$ cat config.mk
export PLATFORM = ihp-sg13g2
export DESIGN_NAME = sp1_ff_pipe
export DESIGN_NICKNAME = d
export VERILOG_FILES = /design/src/rtl/sp1_ff_pipe.sv
export SDC_FILE = /design/constraint.sdc
export NUM_CORES = 1
export LEC_CHECK = 0
export BUFFER_PORTS_ARGS = -buffer_cell sg13g2_buf_2
export CORE_MARGIN = 22
export CORE_UTILIZATION = 40
export CTS_BUF_LIST = sg13g2_buf_8
export DETAILED_ROUTE_END_ITERATION = 10
export SYNTH_ARGS = -nofsm -noshare
export SYNTH_HDL_FRONTEND = slang
export SYNTH_SLANG_ARGS = --single-unit
$ cat constraint.sdc
create_clock -name clk -period 3.1 [get_ports clk]
set_input_delay 0 -clock clk [delete_from_list [all_inputs] [get_ports clk]]
set_output_delay 0 -clock clk [all_outputs]
set_load 0.02 [all_outputs]
$ cat src/rtl/sp1_ff_pipe.sv
// Elastic register pipeline of DEPTH stages with collapsing bubbles.
// Optional occupancy counter port occ under SP1_FF_PIPE_CNT_EN.
module sp1_ff_pipe #(
  parameter int DW    = 32,
  parameter int DEPTH = 2
) (
  input  logic          clk,
  input  logic          rst,
  input  logic          in_valid,
  input  logic [DW-1:0] in_data,
  output logic          in_ready,
  output logic          out_valid,
  output logic [DW-1:0] out_data,
  input  logic          out_ready,
  input  logic          flush
`ifdef SP1_FF_PIPE_CNT_EN
  ,
  output logic [$clog2(DEPTH+1)-1:0] occ
`endif
);

  logic [DEPTH-1:0] r_v;
  logic [DW-1:0]    r_d [DEPTH];
  logic [DEPTH-1:0] w_adv;
  logic [DEPTH-1:0] w_ld;
  logic [DW-1:0]    w_src [DEPTH];
  logic             w_acc;

  // A stage may move on when the next one is empty or moving itself.
  assign w_adv[DEPTH-1] = out_ready;
  for (genvar i = 0; i < DEPTH-1; i++) begin : g_adv
    assign w_adv[i] = ~r_v[i+1] | w_adv[i+1];
  end

  assign in_ready = (~r_v[0] | w_adv[0]) & ~flush & ~rst;
  assign w_acc    = in_valid & in_ready;

  assign w_ld[0]  = w_acc;
  assign w_src[0] = in_data;
  for (genvar i = 1; i < DEPTH; i++) begin : g_ld
    assign w_ld[i]  = w_adv[i-1] & r_v[i-1] & ~flush;
    assign w_src[i] = r_d[i-1];
  end

  always_ff @(posedge clk or posedge rst) begin
    if (rst) begin
      r_v <= '0;
      for (int i = 0; i < DEPTH; i++) r_d[i] <= '0;
    end else begin
      for (int i = 0; i < DEPTH; i++) begin
        if (flush)         r_v[i] <= 1'b0;
        else if (w_ld[i])  r_v[i] <= 1'b1;
        else if (w_adv[i]) r_v[i] <= 1'b0;
        if (w_ld[i]) r_d[i] <= w_src[i];
      end
    end
  end

  assign out_valid = r_v[DEPTH-1];
  assign out_data  = r_d[DEPTH-1];

`ifdef SP1_FF_PIPE_CNT_EN
  localparam int CW = $clog2(DEPTH+1);
  logic [CW-1:0] r_occ;
  logic          w_pop;

  assign w_pop = r_v[DEPTH-1] & out_ready;

  always_ff @(posedge clk or posedge rst) begin
    if (rst)                 r_occ <= '0;
    else if (flush)          r_occ <= '0;
    else if (w_acc & ~w_pop) r_occ <= r_occ + CW'(1);
    else if (w_pop & ~w_acc) r_occ <= r_occ - CW'(1);
  end

  assign occ = r_occ;
`endif

endmodule
==> results of run 1 <==
## cells by family after synthesis
logic type             count (synthesis)
and+or+nand+nor                        6
muxes                                 64
buffers and inverters                 42
DFF                                   66
AOI/OAI and AO/OA                      2
## flip-flops by register name (all words and copies together), names as in the netlist
register	cells
r_d	32
r_v	2
out_data	32
## per-stage QoR
stage	setup slack, ns	instance area, um2
detailed placement	1.720	5258
global route	1.573	6274
CTS	1.709	6274
finish	1.732	6274
global placement	1.741	5258
floorplan	1.738	4970
## cell type report
class	instances	area (um2)
fillers	661	5933
flip-flops and latches	66	3233
repair buffers	121	1305
multi-input cells	72	1248
clock buffers	17	401.0
clock inverters	14	76.20
inverters	2	10.89
## per-layer routing
metal / part of all wire, % / track usage [%] / wire length [um]
Metal5: 0 / 0 / 0
Metal4: 0.28 / 0 / 23
Metal3: 41 / 7.285 / 3365
Metal2: 59 / 13.44 / 4870
## critical path, delay by kind of cell, from the launching register on
| kind | cells | cell delay, ns |
|---|---|---|
| flops | 1 | 0.20 |
| simple gates | 2 | 0.31 |
| buf+inv | 2 | 0.53 |
| mux | 1 | 0.22 |
## synth_stat cells
cell type,instances,area (um2)
buf_4,1,14.52
a21oi_1,1,9.072
and2_1,1,9.072
nand3b_1,2,25.40
mux2_2,3,59.88
nand2b_1,1,9.072
dfrbpq_1,66,3233
buf_1,32,232.2
nor2_2,1,10.89
mux2_1,61,1107
buf_8,4,94.35
nand3_1,1,9.072
buf_16,3,136.1
o21ai_1,1,9.072
inv_1,2,10.89
## power groups by stage
stage / Combinational [mW] / Sequential (mW) / Clock, mW
5_1_grt: 0.431 / 1.54 / 0.700
4_1_cts: 0.408 / 1.53 / 0.667
2_1_floorplan: 0.297 / 1.50 / 0
3_3_place_gp: 0.377 / 1.53 / 0
3_5_place_dp: 0.381 / 1.53 / 0
6_report: 0.400 / 1.52 / 0.652
## worst min path at each step
stage | startpoint | end
after detailed placement | flush | r_v[1]
after global placement | flush | r_v[1]
final | out_ready | r_v[1]
after global routing | out_ready | r_v[1]
after floorplan | flush | r_v[1]
after CTS | out_ready | r_v[1]
## what timing repair did
action | CTS | global route
hold buffers | 33 | 0
hold endpoints to repair | 34 | 0
endpoints found under the setup margin | 0 | 0
==> results.md, run 1 <==
- Worst-margin pin slew: 0.3293 ns
- Part of the power in the clock network: 25.3%
- Num CTS Buffers: 17
- Synth unique cells: 15
- Pins over their fanout limit: 1
- Overall power: 2.573 mW
- Power density cells: 410.1 mW/mm2
- Syn Nets: 217
- Post-synthesis simple-gate area fraction: 1.278%
- Mux share of post-synthesis cell area: 23.48%
- Most common cell after layout, fill and taps aside: buf_2
- Critical Path AT: 1.47 ns
- Fraction of synthesized cell area in xor and xnor cells: 0%
- Status: complete, but fails checks
- Unrepaired setup endpoints after global routing: no
- Startpoint types: flop
- Crit. End Element: flop
- Sw Share: 19.18%
- H-tree Lvls: 4
- Seq pwr share: 59.1%
- Comb pwr share: 15.5%
- TAP cells: 0
- Die height: 155.5 um
- Sw Pwr: 493.5 uW
- Hold path depth: 3
- Sequential cell area fraction in the yosys report: 65.06%
- Clock transition at the registers of the reported paths: 0.03 ns
- Reg-to-Reg Start: r_v[1]
- Post-CTS sizing: 0
- Commonest cells after routing, fill and taps aside: buf_2, dfrbpq_1, mux2_1
- Final hold viol count: 0
- Max frequency: 731.1 MHz
- Fin Hold WS: 0.02169 ns
- CP max FO: 8
- DP Cell Count: 228
- Later-pin clock latency in the skew report: 0.22 ns
- Vias in the first global route: 1741
- Initial DRC Count: 44
- Syn Inst Count: 180
- CTS tree: done
- Slew Viols, Final: 0
- Layout area overhead: 26.25%
- Slowest stage delay, CP: 0.28 ns
- Root Buffer: buf_8
- Largest family of logic cells by synthesized area: multiplexers
- Crit-path cells: nand3b_1 > nand3_1 > buf_1 > buf_1 > mux2_1
- GRT Util Overall: 4.990%
- Critical path type: flop to flop
- First-pass GRT wire length: 12590 um
- Most frequent CP cell: buf_1
- GPL Wtd Cong: 0.5009
- Critical path startpoint: r_v[1]
- Mapped cell area: 0.004970 mm2
- Pin count of the biggest net entering global routing: 17
- Port Buf Inserts: 70
- Rows: 29
- Num Clock Sinks: 66
- Aggregate global routing overflow: 0
- Fin nets: 317
- R2R cell count: 5
- Core box area: 0.01221 mm2
- Clock skew: 0.001957 ns
- Antenna viol nets, final: 0
- Worst vdd ir: 0.002452 V
- End point of the critical path: r_d[57]
- Maxcap violations: 0
- Mean Syn Cell Area: 27.61 um2
- Pint: 2.079 mW
- Yosys reg bits: 66
- Setup TNS: 0 ns
- Clock buffer depth: 2
- Failing checks: fanout limit
- Effective utilization at floorplan: 40.71%
- Die width: 155.5 um
- Final WL: 8258 um
- Router iterations before antenna repair: 4
- Detailed placer's ending HPWL: 6017 um
- Critical path required time: 3.20 ns
- Layout Cells excl Fill: 292
- Share of cells above drive strength 1: 31.16%
- Postcts setup bufs: 0
- Worst reg2reg setup slack: 1.73 ns
- Routed via count: 1518
- Routed vias/inst: 5.199
- Diodes inserted: 0
- Tmin final: 1.368 ns
- Routed wire length per instance: 28.28 um
- Layout Utilization: 51.40%
- Leakage: 424.1 nW
- R2r endpoint: r_d[57]
- Initial antenna violation count: 0
- Max stage delay cell, worst path: buf_1
- Crit share post-route: 44.12%
- Post-synthesis compound-gate area fraction: 0.3651%
- Final setup viols: 0
- Residual DRC: 0
- Max-slew headroom: 86.87%
- Synth warn: 1
- Num ports: 71
- Worst Hold Class: primary input to flop
- Die area: 0.02417 mm2
(Power assumes the default switching activity.)
==> inputs of run 2 (changes only) <==
ABC_AREA = 1   (was default)
clock period = 1.3 ns   (was 3.1 ns; I/O delays follow)
==> run 2 against run 1 <==
Effect of this change: the flow still finishes with violations (fanout limit); die area is 4.6% higher; synthesized cell count up 79%; non-clock buffer count is 25 higher; cell area up 8.7%; clock skew up 0.0010 ns; sequential power rose by 120%; core utilization rose by 1.0 points; critical endpoint is now r_d[39]; largest power group unchanged; highest routed layer unchanged.
==> results.md, run 2 <==
- Max-slew headroom: 91.03%
- Most common cell after layout, fill and taps aside: nand2_1
- CTS tree: done
- Port Buf Inserts: 70
- Top_reg_cell synth: dfrbpq_1
- Worst vdd ir: 0.009940 V
- Mean Syn Cell Area: 16.43 um2
- GRT Util Overall: 5.788%
- Worst-margin pin slew: 0.2249 ns
- Detailed placer's ending HPWL: 7982 um
- Commonest cells after routing, fill and taps aside: nand2_1, buf_2, dfrbpq_1
- Slew Viols, Final: 0
- Wire length on Metal4: 184 um
- First-pass GRT wire length: 16240 um
- Failing checks: fanout limit
- Crit share post-route: 95.66%
- Mapped cell area: 0.005291 mm2
- Synth unique cells: 13
- Crit. End Element: flop
- Num Clock Sinks: 66
- Residual DRC: 0
- Initial DRC Count: 104
- Tmin final: 1.244 ns
- Power density cells: 827.9 mW/mm2
- Startpoint types: primary input
- Clock transition at the registers of the reported paths: 0.03 ns
- Setup TNS: 0 ns
- Postcts setup bufs: 0
- Status: complete, but fails checks
- GPL Wtd Cong: 0.5189
- Mux share of post-synthesis cell area: 0%
- Share of cells above drive strength 1: 20.90%
- Critical path required time: 1.40 ns
- Crit path buf inv count: 4
- DR WL Metal3: 4371 um
- Num ports: 71
- Die height: 159.0 um
- Worst Hold Class: primary input to async pin
- Largest family of logic cells by synthesized area: simple AND/OR/NAND/NOR gates
- Rows: 30
- Effective utilization at floorplan: 40.67%
- Yosys reg bits: 66
- Critical path type: primary input to flop
- Die area: 0.02528 mm2
- Syn Nets: 359
- Fraction of synthesized cell area in xor and xnor cells: 0%
- Overall power: 5.647 mW
- Clock buffer depth: 2
- Slowest stage delay, CP: 0.40 ns
- Most frequent CP cell: dlygate4sd3_1
- CP max FO: 8
- H-tree Lvls: 4
- Post-synthesis simple-gate area fraction: 20.85%
- Fin Hold WS: 0.01762 ns
- Syn Inst Count: 322
- Root Buffer: buf_8
- Pin count of the biggest net entering global routing: 17
- Diodes inserted: 0
- Synth top area cells: dfrbpq_1, nand2_1, nand4_1
- Die width: 159.0 um
- Post-synth top area cell: dfrbpq_1
- Sequential cell area fraction in the yosys report: 61.11%
- Worst slack at placement: 0.3292 ns
- Critical Path AT: 1.35 ns
- Final WL: 10330 um
- Num CTS Buffers: 17
- Clock skew: 0.002971 ns
- TAP cells: 0
- Later-pin clock latency in the skew report: 0.22 ns
- Final Cell Area: 0.006820 mm2
- Unrepaired setup endpoints after global routing: no
- Routed via count: 2328
- Worst reg2reg setup slack: 0.11 ns
- Fin nets: 470
- Routed vias/inst: 5.231
- Dpl cell area: 0.005770 mm2
- Setup ws final: 0.05645 ns
- Post-synthesis compound-gate area fraction: 5.830%
- Post-synth top area share: 61.11%
- Maxcap violations: 0
- Initial antenna violation count: 0
- Antenna viol nets, final: 0
- Max stage delay cell, worst path: dlygate4sd3_1
- Pins over their fanout limit: 1
- Routed wire length per instance: 23.20 um
- Synth warn: 1
- Core box area: 0.01301 mm2
- Aggregate global routing overflow: 0
- Final hold viol count: 0
- Leakage: 431.5 nW
- Router iterations before antenna repair: 6
- Crit-path cells: dlygate4sd3_1 > buf_2 > nor2_2 > buf_1 > nand4_1 > dlygate4sd3_1 > nand2_1
- Vias in the first global route: 2507
- CP top delay family: buffers and inverters
- Max frequency: 804.1 MHz
- Metal2 Wirelength: 5769 um
- Fill count: 739
- Commonest cells post-synth: nand2_1, dfrbpq_1, buf_1
- Most common cell in the netlist: nand2_1
- Layout area overhead: 28.91%
- Final setup viols: 0
-- run 2: cell types whose count changed after synthesis --
cell,change
nand3b_1,-1
inv_1,+32
buf_8,-1
buf_1,+11
buf_2,+7
nand3_1,+1
buf_16,-3
nand4_1,+32
a21oi_1,-1
nand2_1,+97
mux2_1,-61
o21ai_1,+33
mux2_2,-3
nand2b_1,-1
-- run 2: layout make-up --
| cell class | count | area (um2) | area share, % |
|---|---|---|---|
| inverter | 34 | 186.9 | 2.740 |
| timing repair buffer | 146 | 1511 | 22.16 |
| clock buffer | 17 | 401.0 | 5.879 |
| multi-input combinational | 168 | 1412 | 20.70 |
| clock inverter | 14 | 76.20 | 1.117 |
| sequential | 66 | 3233 | 47.41 |
-- run 2: cell families after synthesis --
| logic type | count (synthesis) |
|---|---|
| simple gates | 134 |
| buf+inv | 88 |
| flops | 66 |
| compound gates | 34 |
-- run 2: path summary, 6_finish.rpt --
| check | depth (start not counted) | end | start |
|---|---|---|---|
| setup / recovery | 7 | r_d[39] | flush |
| hold / removal | 2 | r_d[46] | rst |
| setup reg to reg | 6 | r_d[39] | r_v[1] |
| hold reg to reg | 2 | r_d[52] | r_d[52] |
| max in group asynchronous | 4 | out_data[30] | rst |
| min in group clk | 4 | r_v[1] | out_ready |
-- run 2: what timing repair did --
item                                    CTS  global route
endpoints found under the setup margin    0             1
hold buffers                             35             0
resized for setup                         0             1
endpoints found under the hold margin    34             0
-- run 2: worst reg2reg max path: stages, from the launching register on --
cell and delay, ns:
dfrbpq_1 0.18, nand3_1 0.05, buf_1 0.14, buf_2 0.16, nand4_1 0.09, dlygate4sd3_1 0.40
nand2_1 0.04
-- run 2: per-stage QoR --
stage                     util (%)  instances
after floorplan                  -        322
after global placement       44.35        379
after CTS                    52.41        445
after detailed placement     44.35        379
after global routing         52.43        445
final                        52.43        445
-- run 2: power by group --
group          switching [mW]  total [mW]  internal, mW
logic                   0.399       0.722         0.323
registers               0.126        3.37          3.24
clock network           0.573        1.55         0.981
-- run 2: per-layer routing --
layer   share of wire, %  track usage (%)  up-vias
Metal1                 -                -     1295
Metal3                42            8.823       14
Metal2                56            14.85     1019
Metal4               1.8           0.2320        0
Metal5                 0                0        -
==> inputs of run 3 (changes only) <==
SETUP_SLACK_MARGIN = 0.5   (was default)
==> run 3 against run 2 <==
Effect of this change: the flow still finishes with violations (fanout limit); register-to-register slack better by 0.31 ns; critical path depth is 2 lower; combinational power is 12% higher; final cell count is 3.1% higher; total power is 2.1% higher; sequential power hardly changed; setup slack better by 0.36 ns; core utilization is 5.4 points higher; largest cell class unchanged.
==> results.md, run 3 (synthesis results as in run 2) <==
- Num ports: 71
- Status: complete, but fails checks
- Slew Viols, Final: 0
- Core box area: 0.01301 mm2
- Routed wire length per instance: 23.55 um
- Max-slew headroom: 90.79%
- Detailed placer's ending HPWL: 7814 um
- Failing checks: fanout limit
- GPL Wtd Cong: 0.5102
- Crit share post-route: 68.00%
- Register area: 0.003235 mm2
- Die area: 0.02528 mm2
- Fill count: 696
- Maxcap violations: 0
- Overall power: 5.767 mW
- First-pass GRT wire length: 16780 um
- Diodes inserted: 0
- Worst-margin pin slew: 0.2308 ns
- Final setup viols: 0
- CP max FO: 2
- Routed vias/inst: 5.198
- Effective utilization at floorplan: 40.67%
- Reg-to-Reg Start: r_v[0]
- Rows: 30
- Num Clock Sinks: 66
- Multi-input logic area: 0.001566 mm2
- GRT Util Overall: 5.978%
- TAP cells: 0
- Critical path startpoint: r_v[0]
- Port Buf Inserts: 70
- Routed via count: 2386
- Router iterations before antenna repair: 4
- Initial DRC Count: 120
- Vias in the first global route: 2583
- Final hold viol count: 0
- Hold_sp: in_valid
- Critical path type: flop to output port
- Startpoint types: flop
- Final Cell Area: 0.007523 mm2
- Clock transition at the registers of the reported paths: 0.03 ns
- Setup ws final: 0.4160 ns
- Num CTS Buffers: 17
- Die height: 159.0 um
- Pins over their fanout limit: 1
- Initial antenna violation count: 0
- Critical path required time: 1.30 ns
- CTS tree: done
- Aggregate global routing overflow: 0
- Critical Path AT: 0.88 ns
- Most common cell after layout, fill and taps aside: buf_2
- Worst vdd ir: 0.02192 V
- Unrepaired setup endpoints after global routing: yes
- Worst Hold Class: primary input to flop
- Die width: 159.0 um
- Pin count of the biggest net entering global routing: 17
- Layout area overhead: 42.18%
- Crit. End Element: output port
- Residual DRC: 0
- Clock buffer depth: 2
- Final WL: 10810 um
- Tmin final: 0.8840 ns
- Fin Hold WS: 0.01768 ns
- Fin nets: 484
- Power density cells: 766.6 mW/mm2
- Later-pin clock latency in the skew report: 0.22 ns
- Commonest cells after routing, fill and taps aside: buf_2, dfrbpq_1, nand2_1
- Leakage: 403.4 nW
- Setup TNS: 0 ns
- Root Buffer: buf_8
- Antenna viol nets, final: 0
- H-tree Lvls: 4
- Worst slack at placement: 0.2539 ns
- Dpl cell area: 0.005775 mm2
- Clock skew: 0.002219 ns
- Max frequency: 1131 MHz
- Share of cells above drive strength 1: 35.51%
run 3: path summary, 6_finish.rpt:
kind / end / slack, ns / cells past startpoint
worst max-delay path: in_ready / 0.42 / 5
worst max register to register: out_data[3] / 0.42 / 7
worst min-delay path: r_d[40] / 0.02 / 3
min in group asynchronous: out_data[7] / 0.05 / 2
max in group asynchronous: out_data[19] / 0.75 / 4
worst min register to register: r_d[56] / 0.28 / 2
run 3: report_power, final:
part	switching [mW]	internal, mW	total (mW)
clock network	0.591	0.982	1.57
registers	0.141	3.24	3.39
logic	0.421	0.386	0.807
total	1.15	4.61	5.77
run 3: metrics by stage:
stage          std cells  utilization [%]
3_3_place_gp         380            44.39
4_1_cts              457            55.66
3_5_place_dp         380            44.39
5_1_grt              459            57.82
2_1_floorplan        322                -
6_report             459            57.82
run 3: cell type report:
type | count | area share (%)
Inverter | 34 | 2.484
Timing Repair Buffer | 160 | 27.35
Clock inverter | 14 | 1.013
Sequential cell | 66 | 43.01
Multi-Input combinational cell | 168 | 20.82
Clock buffer | 17 | 5.330
run 3: timing repair:
action / CTS / global route
hold endpoints to repair: 34 / 0
cloned: 0 / 0
pin swaps: 1 / 2
setup buffers: 13 / 2
gates resized for setup: 61 / 44
hold buffers: 33 / 0
setup endpoints to repair: 66 / 65
run 3: critical path, stage by stage, from the launching register on:
cell,delay (ns)
dfrbpq_1,0.18
nand3_1,0.12
buf_2,0.12
buf_8,0.08
and2_2,0.09
buf_8,0.08
run 3: routing by layer:
metal | up-vias | GRT usage (%) | wire length (um) | part of all wire (%)
Metal2 | 1044 | 16.46 | 6487 | 60
Metal1 | 1320 | - | - | -
Metal3 | 22 | 8.443 | 4203 | 39
Metal4 | 0 | 0 | 118 | 1.1
Metal5 | - | 0 | 0 | 0
